<file path="config.mk">
export PLATFORM = asap7
export DESIGN_NAME = uart_txrx
export DESIGN_NICKNAME = d
export VERILOG_FILES = /design/src/rtl/uart_txrx.sv
export SDC_FILE = /design/constraint.sdc
export NUM_CORES = 1
export LEC_CHECK = 0
export ABC_AREA = 0
export BUFFER_PORTS_ARGS = -buffer_cell BUFx3_ASAP7_75t_R
export CAP_MARGIN = 20
export CORE_ASPECT_RATIO = 0.75
export CORE_MARGIN = 2
export CORE_UTILIZATION = 45
export CORNER = BC
export DETAILED_ROUTE_END_ITERATION = 10
export GPL_ROUTABILITY_DRIVEN = 1
export SETUP_SLACK_MARGIN = 50.0
export SYNTH_ARGS = -nofsm -noshare
export SYNTH_HDL_FRONTEND = slang
export SYNTH_SLANG_ARGS = --single-unit
</file>
<file path="constraint.sdc">
# times in ps, capacitances in fF
create_clock -name i_clk -period 290 [get_ports i_clk]
set_clock_uncertainty 10 [all_clocks]
set_input_delay 14.5 -clock i_clk [delete_from_list [all_inputs] [get_ports i_clk]]
set_output_delay 14.5 -clock i_clk [all_outputs]
set_load 0.5 [all_outputs]
</file>
<file path="src/rtl/uart_txrx.sv">
`default_nettype none
// ============================================================================
// Module   : uart_txrx
// Brief    : Single-clock UART transceiver, independent TX and RX paths,
//            8N1 frames; optional even parity when UART_PARITY_EN is defined.
// Revision : 1.0 - initial release
// ============================================================================
module uart_txrx #(
    parameter int CLKS_PER_BIT = 16
) (
    input  logic       i_clk,
    input  logic       i_reset,
    input  logic       i_start,
    input  logic [7:0] i_data,
    output logic       o_txd,
    output logic       o_tx_busy,
    input  logic       i_rxd,
    output logic [7:0] o_data,
    output logic       o_rx_valid,
    output logic       o_rx_err
);

`ifdef UART_PARITY_EN
    localparam logic c_PAR_EN = 1'b1;
`else
    localparam logic c_PAR_EN = 1'b0;
`endif

    localparam logic [15:0] c_BIT_LAST  = 16'(CLKS_PER_BIT - 1);
    localparam logic [15:0] c_HALF_LAST = 16'(CLKS_PER_BIT / 2 - 1);

    localparam logic [2:0] c_ST_IDLE   = 3'd0;
    localparam logic [2:0] c_ST_START  = 3'd1;
    localparam logic [2:0] c_ST_DATA   = 3'd2;
    localparam logic [2:0] c_ST_PARITY = 3'd3;
    localparam logic [2:0] c_ST_STOP   = 3'd4;

    logic [2:0]  tx_state_q, tx_state_d;
    logic [15:0] tx_cnt_q, tx_cnt_d;
    logic [2:0]  tx_idx_q, tx_idx_d;
    logic [7:0]  tx_shift_q, tx_shift_d;
    logic        tx_par_q, tx_par_d;
    logic        txd_q, txd_d;
    logic        tx_load;

    always_comb begin
        tx_state_d = tx_state_q;
        tx_cnt_d   = tx_cnt_q;
        tx_idx_d   = tx_idx_q;
        tx_shift_d = tx_shift_q;
        tx_par_d   = tx_par_q;
        txd_d      = txd_q;
        tx_load    = 1'b0;
        if (tx_state_q == c_ST_IDLE) begin
            tx_cnt_d = 16'd0;
            tx_load  = i_start;
        end else if (tx_cnt_q != c_BIT_LAST) begin
            tx_cnt_d = tx_cnt_q + 16'd1;
        end else begin
            tx_cnt_d = 16'd0;
            case (tx_state_q)
                c_ST_START: begin
                    tx_state_d = c_ST_DATA;
                    tx_idx_d   = 3'd0;
                    txd_d      = tx_shift_q[0];
                end
                c_ST_DATA: begin
                    if (tx_idx_q == 3'd7) begin
                        tx_state_d = c_PAR_EN ? c_ST_PARITY : c_ST_STOP;
                        txd_d      = c_PAR_EN ? tx_par_q : 1'b1;
                    end else begin
                        tx_shift_d = {1'b0, tx_shift_q[7:1]};
                        tx_idx_d   = tx_idx_q + 3'd1;
                        txd_d      = tx_shift_q[1];
                    end
                end
                c_ST_PARITY: begin
                    tx_state_d = c_ST_STOP;
                    txd_d      = 1'b1;
                end
                c_ST_STOP: begin
                    // A held request chains the next start bit with no idle gap
                    tx_load    = i_start;
                    tx_state_d = c_ST_IDLE;
                    txd_d      = 1'b1;
                end
                default: begin
                    tx_state_d = c_ST_IDLE;
                    txd_d      = 1'b1;
                end
            endcase
        end
        if (tx_load) begin
            tx_state_d = c_ST_START;
            tx_cnt_d   = 16'd0;
            tx_shift_d = i_data;
            tx_par_d   = ^i_data;
            txd_d      = 1'b0;
        end
    end

    always_ff @(posedge i_clk or negedge i_reset) begin
        if (!i_reset) begin
            tx_state_q <= c_ST_IDLE;
            tx_cnt_q   <= 16'd0;
            tx_idx_q   <= 3'd0;
            tx_shift_q <= 8'h00;
            tx_par_q   <= 1'b0;
            txd_q      <= 1'b1;
        end else begin
            tx_state_q <= tx_state_d;
            tx_cnt_q   <= tx_cnt_d;
            tx_idx_q   <= tx_idx_d;
            tx_shift_q <= tx_shift_d;
            tx_par_q   <= tx_par_d;
            txd_q      <= txd_d;
        end
    end

    assign o_txd     = txd_q;
    assign o_tx_busy = (tx_state_q != c_ST_IDLE);

    logic        rx_meta_q, rx_sync_q, rx_prev_q;
    logic [2:0]  rx_state_q, rx_state_d;
    logic [15:0] rx_cnt_q, rx_cnt_d;
    logic [2:0]  rx_idx_q, rx_idx_d;
    logic [7:0]  rx_shift_q, rx_shift_d;
    logic        rx_par_ok_q, rx_par_ok_d;
    logic [7:0]  rx_data_q, rx_data_d;
    logic        rx_valid_q, rx_valid_d;
    logic        rx_err_q, rx_err_d;
    logic        rx_fall;

    // Edge-triggered start detection keeps a held-low line from re-arming
    assign rx_fall = rx_prev_q & ~rx_sync_q;

    always_comb begin
        rx_state_d  = rx_state_q;
        rx_cnt_d    = rx_cnt_q;
        rx_idx_d    = rx_idx_q;
        rx_shift_d  = rx_shift_q;
        rx_par_ok_d = rx_par_ok_q;
        rx_data_d   = rx_data_q;
        rx_valid_d  = 1'b0;
        rx_err_d    = 1'b0;
        case (rx_state_q)
            c_ST_IDLE: begin
                rx_cnt_d = 16'd0;
                if (rx_fall) begin
                    rx_state_d = c_ST_START;
                end
            end
            c_ST_START: begin
                if (rx_cnt_q == c_HALF_LAST) begin
                    rx_cnt_d    = 16'd0;
                    rx_idx_d    = 3'd0;
                    rx_par_ok_d = 1'b1;
                    rx_state_d  = rx_sync_q ? c_ST_IDLE : c_ST_DATA;
                end else begin
                    rx_cnt_d = rx_cnt_q + 16'd1;
                end
            end
            default: begin
                if (rx_cnt_q != c_BIT_LAST) begin
                    rx_cnt_d = rx_cnt_q + 16'd1;
                end else begin
                    rx_cnt_d = 16'd0;
                    if (rx_state_q == c_ST_DATA) begin
                        rx_shift_d = {rx_sync_q, rx_shift_q[7:1]};
                        rx_idx_d   = rx_idx_q + 3'd1;
                        if (rx_idx_q == 3'd7) begin
                            rx_state_d = c_PAR_EN ? c_ST_PARITY : c_ST_STOP;
                        end
                    end else if (rx_state_q == c_ST_PARITY) begin
                        rx_par_ok_d = (rx_sync_q == ^rx_shift_q);
                        rx_state_d  = c_ST_STOP;
                    end else begin
                        rx_data_d  = rx_shift_q;
                        rx_valid_d = rx_sync_q & rx_par_ok_q;
                        rx_err_d   = ~(rx_sync_q & rx_par_ok_q);
                        rx_state_d = c_ST_IDLE;
                    end
                end
            end
        endcase
    end

    always_ff @(posedge i_clk or negedge i_reset) begin
        if (!i_reset) begin
            rx_meta_q   <= 1'b1;
            rx_sync_q   <= 1'b1;
            rx_prev_q   <= 1'b1;
            rx_state_q  <= c_ST_IDLE;
            rx_cnt_q    <= 16'd0;
            rx_idx_q    <= 3'd0;
            rx_shift_q  <= 8'h00;
            rx_par_ok_q <= 1'b1;
            rx_data_q   <= 8'h00;
            rx_valid_q  <= 1'b0;
            rx_err_q    <= 1'b0;
        end else begin
            rx_meta_q   <= i_rxd;
            rx_sync_q   <= rx_meta_q;
            rx_prev_q   <= rx_sync_q;
            rx_state_q  <= rx_state_d;
            rx_cnt_q    <= rx_cnt_d;
            rx_idx_q    <= rx_idx_d;
            rx_shift_q  <= rx_shift_d;
            rx_par_ok_q <= rx_par_ok_d;
            rx_data_q   <= rx_data_d;
            rx_valid_q  <= rx_valid_d;
            rx_err_q    <= rx_err_d;
        end
    end

    assign o_data     = rx_data_q;
    assign o_rx_valid = rx_valid_q;
    assign o_rx_err   = rx_err_q;

endmodule
`default_nettype wire

</file>
Word-level counts from Yosys, hierarchy flattened
Cells that the tools add are included.
{ "word_totals": {"regBits": 75, "in_bits": 12, "out_inout_bits": 12, "word_cells": 124} }
{ "classes": {"addsub": 4, "eq_ne": 24, "mux": 51, "bitwise": 11, "reduce_logical": 18} }
{ "ops": {"columns": ["cell", "n"], "rows": [
  ["$mux 16", 5],
  ["$mux 3", 14],
  ["$mux 8", 5],
  ["$add 16x1->16 const B", 2],
  ["$ne 16x4->1 const B", 2],
  ["$pmux 16 s2", 1],
  ["$reduce_and 4->1", 5],
  ["$mux 1", 19],
  ["$pmux 3 s2", 3],
  ["$eq 16x3->1 const B", 1],
  ["$eq 3x2->1 const B", 4],
  ["$ne 2x2->1 const B", 6],
  ["$eq 3x3->1 const B", 3],
  ["$not 1->1", 9],
  ["$pmux 3 s3", 1],
  ["$reduce_bool 2->1", 4],
  ["$reduce_xor 8->1", 1],
  ["$add 3x1->3 const B", 2],
  ["$eq 3x1->1 const B", 2],
  ["$logic_not 3->1", 2],
  ["$reduce_and 3->1", 2],
  ["$reduce_and 5->1", 1],
  ["$ne 2x1->1 const B", 2],
  ["$ne 4x1->1 const B", 1],
  ["other kinds (9)", 11]
]} }

Depth between registers and ports, before layout
Gate-level depths: netlist of run 1.
{ "logic_depth": {"word_depth": 6, "mapped_depth": 7, "mapped_depth_nobuf": 5} }

Worst setup path after synthesis of run 1
No wires, ideal clock.
{ "synth_timing": {"path_kind": "flip-flop to flip-flop", "startpoint": "register rx_cnt_q[1]", "endpoint": "register rx_cnt_q[13]", "arrival_time_ps": 220.1, "t_required_ps": 265.4, "setup_slack_ps": 45.3, "stages_incl_launch_ff": 6, "period_less_slack_ps": 244.7, "cell_sequence": "DFFASRHQNx1 OR5x1 OR5x1 OR4x1 XOR2x2 AND2x4"} }
{ "synth_between": {"elab_chain_len": 3, "word_cells_on_any_way": 6} }
{ "synth_lines": {"columns": ["item", "line_no", "text"], "rows": [
  ["start, declared", "125", "logic [15:0] rx_cnt_q, rx_cnt_d;"],
  ["start signal, assigned", "206", "rx_cnt_q <= rx_cnt_d;"],
  ["$add 16x1->16, or another cell as far along", "160, 165", null],
  ["$mux 16 (on tied branches)", "164, 154", null],
  ["$pmux 16 s2 *", "146", "case (rx_state_q)"],
  ["net rx_cnt_d[13]", "125", null]
]} }
Mark *: on every way through the listed nets, which the timed path passes. The rest lies on a longest branch.
A chain may end at the register's enable or synchronous reset.

Worst setup path after layout of run 1
{ "layout_timing": {"startpoint": "register tx_cnt_q[0]", "endpoint": "register tx_cnt_q[15]"} }
{ "layout_between": {"elab_chain_len": 4, "word_cells_on_any_way": 7} }
{ "layout_lines": {"columns": ["item", "line_no", "text"], "rows": [
  ["start, declared", "39", "logic [15:0] tx_cnt_q, tx_cnt_d;"],
  ["start signal, assigned", "112", "tx_cnt_q <= tx_cnt_d;"],
  ["$add 16x1->16 or $ne 16x4->1 (tied branches)", "58, 57", null],
  ["$mux 16 or $mux 1 (tied branches)", "57", "end else if (tx_cnt_q != c_BIT_LAST) begin"],
  ["$mux 16 or $mux 1 (tied branches)", "54", "if (tx_state_q == c_ST_IDLE) begin"],
  ["$mux 16 *", "93", "if (tx_load) begin"],
  ["net tx_cnt_d[15]", "39", null]
]} }
Marks and branches as above.

==> results_dict.tcl, run 1 <==
set metrics [dict create \
    cts-root-buf "BUFx4" \
    ant_nets 0 \
    layout-drive-gt1-share_pct 28.8 \
    multi_input_area_um2 26.9 \
    synth_warnings 1 \
    cts-buffers-inserted 9 \
    cts_buffer_depth 2 \
    seqCellArea_um2 28.4 \
    use_m3_pct 9.85 \
    worst_r2r_startpoint "tx_cnt_q[0]" \
    place_congestion 0.520 \
    yosysSeqAreaShare_pct 49.3 \
    wirelength_um 1030 \
    coreArea_um2 123 \
    worstMarginPinSlew_ps 163 \
    top_usage_layer "M2" \
    slew_viol_final 0 \
    r2r_end "tx_cnt_q[15]" \
    grt_pass1_wl_um 1690 \
    gr-total-overflow 0 \
    drc 0 \
    grt_use_total_pct 5.44 \
    period_share_pct 81.2 \
    syn_inst 377 \
    endpoint_kind "flip-flop" \
    first_pass_iters 2 \
    setup.worst_path.class "flip-flop to flip-flop" \
    max-slew-margin-rel_pct 49.1 \
    leakagePower_nw 34.3 \
    ys_ff_latch 75 \
    yosysUniqueCellTypes 34 \
    antenna_cells 0 \
    viasPerCell 6.61 \
    hpwl_um 699 \
    required_ps 315 \
    r2r_cells 5 \
    stdcell_count 595 \
    ir_drop_mv 4.39 \
    initial_utilization_pct 46.9 \
    finalSetupViolations 0 \
    mostFrequentLayoutCells "75 x DFFASRHQNx1, 75 x TIEHIx1, 40 x BUFx3" \
    hold_path.class "input port to flip-flop" \
    numClockSinks 75 \
    finalSetupTns_ps 0 \
    synth_area_um2 57.7 \
    area_delta_synth_final_pct 21.0 \
    cts_tree "done" \
    holdPathEnd "tx_shift_q[4]" \
    portBuffers 23 \
    insertion_delay_ps 47 \
    cts-htree-levels 3 \
    grt_pass1_vias 3560 \
    cts.reportedPaths.clkPinSlew_ps 17 \
    pwr_density_cell_nw_per_um2 17400 \
    placed_cells 538 \
    worstHoldPathCells 6 \
    status "finished, final reports clean" \
    max-cap-violations 0 \
    min_from "i_data[4]" \
    die_w_um 17.1 \
    use_m4_pct 1.90 \
    routedWlPerCell_um 1.73 \
    holdWs_ps 3.41 \
    syn_area_per_cell_um2 0.153 \
    nFillCells 656 \
    rsz0062_at_grt "no" \
    dieArea_um2 236 \
    m2_usage_pct 13.6 \
    grt_max_degree 46 \
    ios 24 \
    fmax_mhz 4250 \
    die_h_um 13.8 \
    rows 35 \
    nNetsFinal 533 \
    setup.worst_path.start_class "flip-flop" \
    num_vias 3934 \
    min_period_ps 235 \
    cp_max_fo 5 \
    first_iter_violations 83 \
    ff2ff_setup_slack_ps 55 \
    cp.arrival_ps 261 \
    hold_viol 0 \
]
[critical path, stage by stage (launching register included)]
cell	delay, ps
DFFASRHQNx1	50
OR5x1	47
OR4x1	43
OR4x1	34
XOR2x2	26
AND2x2	14
[flip-flops by register name (all words and copies together), names as in the netlist]
register,flops
o_data,8
tx_idx_q,3
o_rx_err,1
rx_prev_q,1
rx_shift_q,8
rx_idx_q,3
o_txd,1
tx_shift_q,8
tx_state_q,3
rx_state_q,3
rx_par_ok_q,1
rx_cnt_q,16
o_rx_valid,1
rx_meta_q,1
tx_cnt_q,16
rx_sync_q,1
[per-layer routing]
layer | share of wire (%) | wire length, um | vias to the layer above
M5 | 2.6 | 27 | 0
M1 | - | - | 1522
M2 | 44 | 454 | 2229
M6 | 0 | 0 | 0
M3 | 45 | 465 | 163
M4 | 8.1 | 84 | 20
M7 | 0 | 0 | -
[through the flow]
step / area [um2] / worst slack [ps] / utilization [%] / total power (W)
after floorplan: 60.9 / 50.1 / - / 0.000810
after global placement: 64.5 / 45.5 / 52.5 / 0.000860
after detailed placement: 64.5 / 42.8 / 52.5 / 0.000861
after CTS: 69.5 / 50.2 / 56.5 / 0.00120
after global routing: 69.8 / 50.2 / 56.7 / 0.00125
final: 69.8 / 54.6 / 56.7 / 0.00121
[power breakdown]
part           switching (W)  leakage (nW)  internal, W
Combinational       0.000255          24.8     0.000239
Sequential         0.0000606          7.85     0.000353
Clock               0.000140          1.65     0.000163
[Yosys cell counts]
master,instances,share of area (%)
DFFASRHQNx1,75,49
INVx1,33,2.5
NAND2x1,32,4.9
AND3x1,28,4.2
AND2x2,26,3.9
OR3x1,23,3.5
AOI21x1,19,3.8
NOR2x1,16,2.4
OAI21x1,15,3.0
OR4x1,14,2.5
AND4x1,11,1.9
XOR2x2,11,3.1
BUFx2,9,1.1
AO21x1,8,1.2
OA21x2,8,1.4
OR2x2,8,1.2
AO221x1,6,1.5
XNOR2x2,6,1.7
AND5x1,5,1.0
NOR3x1,4,1.1
OR5x1,4,0.81
AND2x4,2,0.51
AO22x1,2,0.46
AOI211x1,2,0.61
AND3x2,1,0.18
AO32x1,1,0.20
BUFx3,1,0.15
BUFx6f,1,0.25
NAND3x1,1,0.28
OA211x2,1,0.20
OA22x2,1,0.25
OA31x2,1,0.38
OAI22x1,1,0.25
TIEHIx1,1,0.076
[cells by family after synthesis]
| group | after synthesis | synth area share (%) |
|---|---|---|
| compound gates | 65 | 13.4 |
| flops | 75 | 49.3 |
| xor+xnor | 17 | 4.73 |
| other cells | 1 | 0.0758 |
| buf+inv | 44 | 4.04 |
| simple gates | 175 | 28.5 |
[how the worst max path moves through the flow]
| stage | startpoint | end | slack, ps | cells after the start |
|---|---|---|---|---|
| 2_1_floorplan | rx_cnt_q[0] | rx_cnt_q[13] | 50 | 6 |
| 3_3_place_gp | rx_cnt_q[1] | rx_cnt_q[13] | 45 | 5 |
| 3_5_place_dp | rx_cnt_q[1] | rx_cnt_q[13] | 43 | 5 |
| 4_1_cts | tx_cnt_q[2] | tx_cnt_q[15] | 50 | 5 |
| 5_1_grt | tx_cnt_q[0] | tx_cnt_q[15] | 50 | 5 |
| 6_report | tx_cnt_q[0] | tx_cnt_q[15] | 55 | 5 |
[area by class of cell]
type                       instances  share of cell area [%]
sequential                        75                    40.7
inverter                          33                    2.07
clock buffer                      13                    2.57
timing repair buffer              70                    8.15
multi-input combinational        257                    38.6
tap                               70                    2.93
tie                               75                    4.70
clock inverter                     2                   0.251
[what timing repair did]
action / in CTS / in global routing
setup buffers: 9 / 3
endpoints found under the hold margin: 58 / 0
gates resized for setup: 0 / 1
endpoints found under the setup margin: 4 / 8
pin swaps: 2 / 0
hold buffers: 30 / 0
No activity file was read; power rests on OpenSTA's default activity.
==> inputs of run 2 (changes only) <==
--- a/config.mk
+++ b/config.mk
@@ -14,6 +14,7 @@
 export CORNER = BC
 export DETAILED_ROUTE_END_ITERATION = 10
 export GPL_ROUTABILITY_DRIVEN = 1
+export PLACE_DENSITY = 0.66
 export SETUP_SLACK_MARGIN = 50.0
 export SYNTH_ARGS = -nofsm -noshare
 export SYNTH_HDL_FRONTEND = slang
==> constraint.sdc (replaced) <==
# times in ps, capacitances in fF
create_clock -name i_clk -period 190 [get_ports i_clk]
set_clock_uncertainty 10 [all_clocks]
set_input_delay 9.5 -clock i_clk [delete_from_list [all_inputs] [get_ports i_clk]]
set_output_delay 9.5 -clock i_clk [all_outputs]
set_load 0.5 [all_outputs]
==> run 2 against run 1 <==
Sequential power is 49% higher; critical endpoint is now rx_cnt_q[13]; non-clock buffer count is 113 higher; first-iteration DRC count is 73% higher; critical path type unchanged; critical path depth stayed put; die area stayed put; count of clock-buffer cells in the layout is 2 lower; combinational power is 120% higher; global-route usage is 0.96 points higher; worst setup slack worse by 78 ps; maximum frequency is 10% higher; sequential share of layout area is 6.6 points lower; the run now ends with setup timing unresolved; utilization is 11 points higher.
==> results_dict.tcl, run 2 (synthesis results as in run 1) <==
set metrics [dict create \
    die_h_um 13.8 \
    status "finished, violations left" \
    worst-path-buf-inv 0 \
    cts-root-buf "BUFx4" \
    layout_commonest_cell "BUFx3" \
    pwr-share-seq_pct 29.4 \
    place_congestion 0.579 \
    crit_path_start "rx_cnt_q[0]" \
    cts-htree-levels 3 \
    p_comb_share_pct 51.3 \
    gr-total-overflow 0 \
    coreArea_um2 123 \
    multi_input_area_um2 29.6 \
    worst_slack_ps -23.4 \
    rsz0062_at_grt "yes" \
    max-cap-violations 0 \
    violations "setup timing" \
    grt_use_total_pct 6.40 \
    m2_length_um 482 \
    leakagePower_nw 54.9 \
    die_w_um 17.1 \
    reg_top3 "rx_cnt_q x16, tx_cnt_q x16" \
    required_ps 215 \
    switchingPower_w 0.000796 \
    ios 24 \
    numClockSinks 75 \
    routedWlPerCell_um 1.71 \
    cts.reportedPaths.clkPinSlew_ps 19 \
    max-slew-margin-rel_pct 62.7 \
    holdWs_ps 2.62 \
    viasPerCell 6.36 \
    seqCellArea_um2 28.4 \
    dr_wl_m3_um 595 \
    sw_frac_of_total_pct 38.1 \
    r2r_cells 5 \
    cts_tree "done" \
    cts-buffers-inserted 9 \
    grt_pass1_vias 4193 \
    setup.worst_path.class "flip-flop to flip-flop" \
    grt_pass1_wl_um 2000 \
    crit_path_end "rx_cnt_q[13]" \
    finish.utilization_pct 67.7 \
    num_vias 4515 \
    clkPwrFrac_pct 19.2 \
    finalInstanceArea_um2 83.2 \
    hpwl_um 821 \
    cts_buffer_depth 2 \
    p_int_w 0.00129 \
    initial_utilization_pct 46.9 \
    first_iter_violations 144 \
    ir_drop_mv 6.65 \
    portBuffers 23 \
    cpPeakStageDelay_ps 44 \
    first_pass_iters 4 \
    slowest_stage "DFFASRHQNx1" \
    slew_viol_final 0 \
    layout-drive-gt1-share_pct 44.4 \
    mostFrequentLayoutCells "129 x BUFx3, 75 x DFFASRHQNx1, 75 x TIEHIx1" \
    ff2ff_setup_slack_ps -23 \
    min_from "i_start" \
    endpoint_kind "flip-flop" \
    setup.worst_path.start_class "flip-flop" \
    path_delay_family "simple AND/OR/NAND/NOR gates" \
    crit_chain "OR5x1 > OR5x1 > OR4x1 > XOR2x2 > AND2x4" \
    fmax_mhz 4690 \
    rows 35 \
    worstMarginPinSlew_ps 119 \
    crit_path_frequent_cell "OR5x1" \
    hold_viol 0 \
    area_delta_synth_final_pct 44.3 \
    cp.arrival_ps 239 \
    min_period_ps 213 \
    worstSetupPathDepth 5 \
    cp_max_fo 4 \
    m4_length_um 112 \
    pwr_density_cell_nw_per_um2 25100 \
    finalSetupViolations 61 \
    postPlaceCellArea_um2 73.8 \
    nNetsFinal 647 \
    dr.max_layer_used "M5" \
    worst_r2r_startpoint "rx_cnt_q[0]" \
    nFillCells 616 \
    r2r_end "rx_cnt_q[13]" \
    grt_max_degree 35 \
    drc 0 \
    ant_nets 0 \
    dieArea_um2 236 \
    insertion_delay_ps 48 \
    wirelength_um 1210 \
    period_share_pct 112 \
    hold_path.class "input port to flip-flop" \
    antenna_cells 0 \
]
==> run 2: changes by cell type in the layout (fill, tap and decap cells not counted), sizes merged <==
cell and change:
INV +3, OR2 +1, BUF +111
==> run 2: how the worst min path moves through the flow <==
stage / slack (ps) / depth (start not counted) / end
floorplan: -26 / 0 / o_txd
global placement: -0.1 / 1 / rx_meta_q
detailed placement: -0.2 / 1 / rx_meta_q
CTS: 0.1 / 5 / tx_shift_q[7]
global route: 0.4 / 5 / tx_shift_q[7]
finish: 3 / 5 / tx_shift_q[7]
==> run 2: metrics by stage <==
| stage | setup slack (ps) | total power (W) | setup TNS, ps | instances |
|---|---|---|---|---|
| 2_1_floorplan | -49.7 | 0.00134 | -600 | 451 |
| 3_3_place_gp | -24.9 | 0.00151 | -495 | 619 |
| 3_5_place_dp | -26.3 | 0.00152 | -557 | 619 |
| 4_1_cts | -25.7 | 0.00206 | -590 | 694 |
| 5_1_grt | -27.2 | 0.00216 | -895 | 710 |
| 6_report | -23.4 | 0.00209 | -633 | 710 |
==> run 2: repair_timing <==
item,CTS,global route
gates cloned,3,0
hold buffers,33,0
pin swaps,46,24
hold endpoints to repair,43,0
setup endpoints to repair,73,82
gates resized for setup,31,1
setup buffers,23,16
==> run 2: power groups by stage <==
stage / sequential [W] / combinational [W] / clock, W
2_1_floorplan: 0.000646 / 0.000690 / 0
3_3_place_gp: 0.000630 / 0.000884 / 0
3_5_place_dp: 0.000631 / 0.000890 / 0
4_1_cts: 0.000614 / 0.00103 / 0.000406
5_1_grt: 0.000621 / 0.00111 / 0.000426
6_report: 0.000615 / 0.00107 / 0.000402
==> run 2: per-layer routing <==
layer | up-vias | global-route usage, %
M7 | - | 0
M6 | 0 | 0
M5 | 0 | 1.40
M4 | 33 | 1.94
M3 | 251 | 12.4
M2 | 2480 | 15.5
M1 | 1751 | -
==> run 2: tightest hold or removal path: cells and delay by family <==
family	cells	cell delay [ps]
compound gates	1	17
buf+inv	3	35
simple gates	1	12
==> run 2: final cells by class <==
class,instances,share of cell area [%]
multi-input cells,258,35.5
flip-flops and latches,75,34.2
repair buffers,183,20.1
tie cells,75,3.94
well taps,70,2.45
inverters,33,1.80
clock buffers,11,1.47
clock inverters,5,0.526
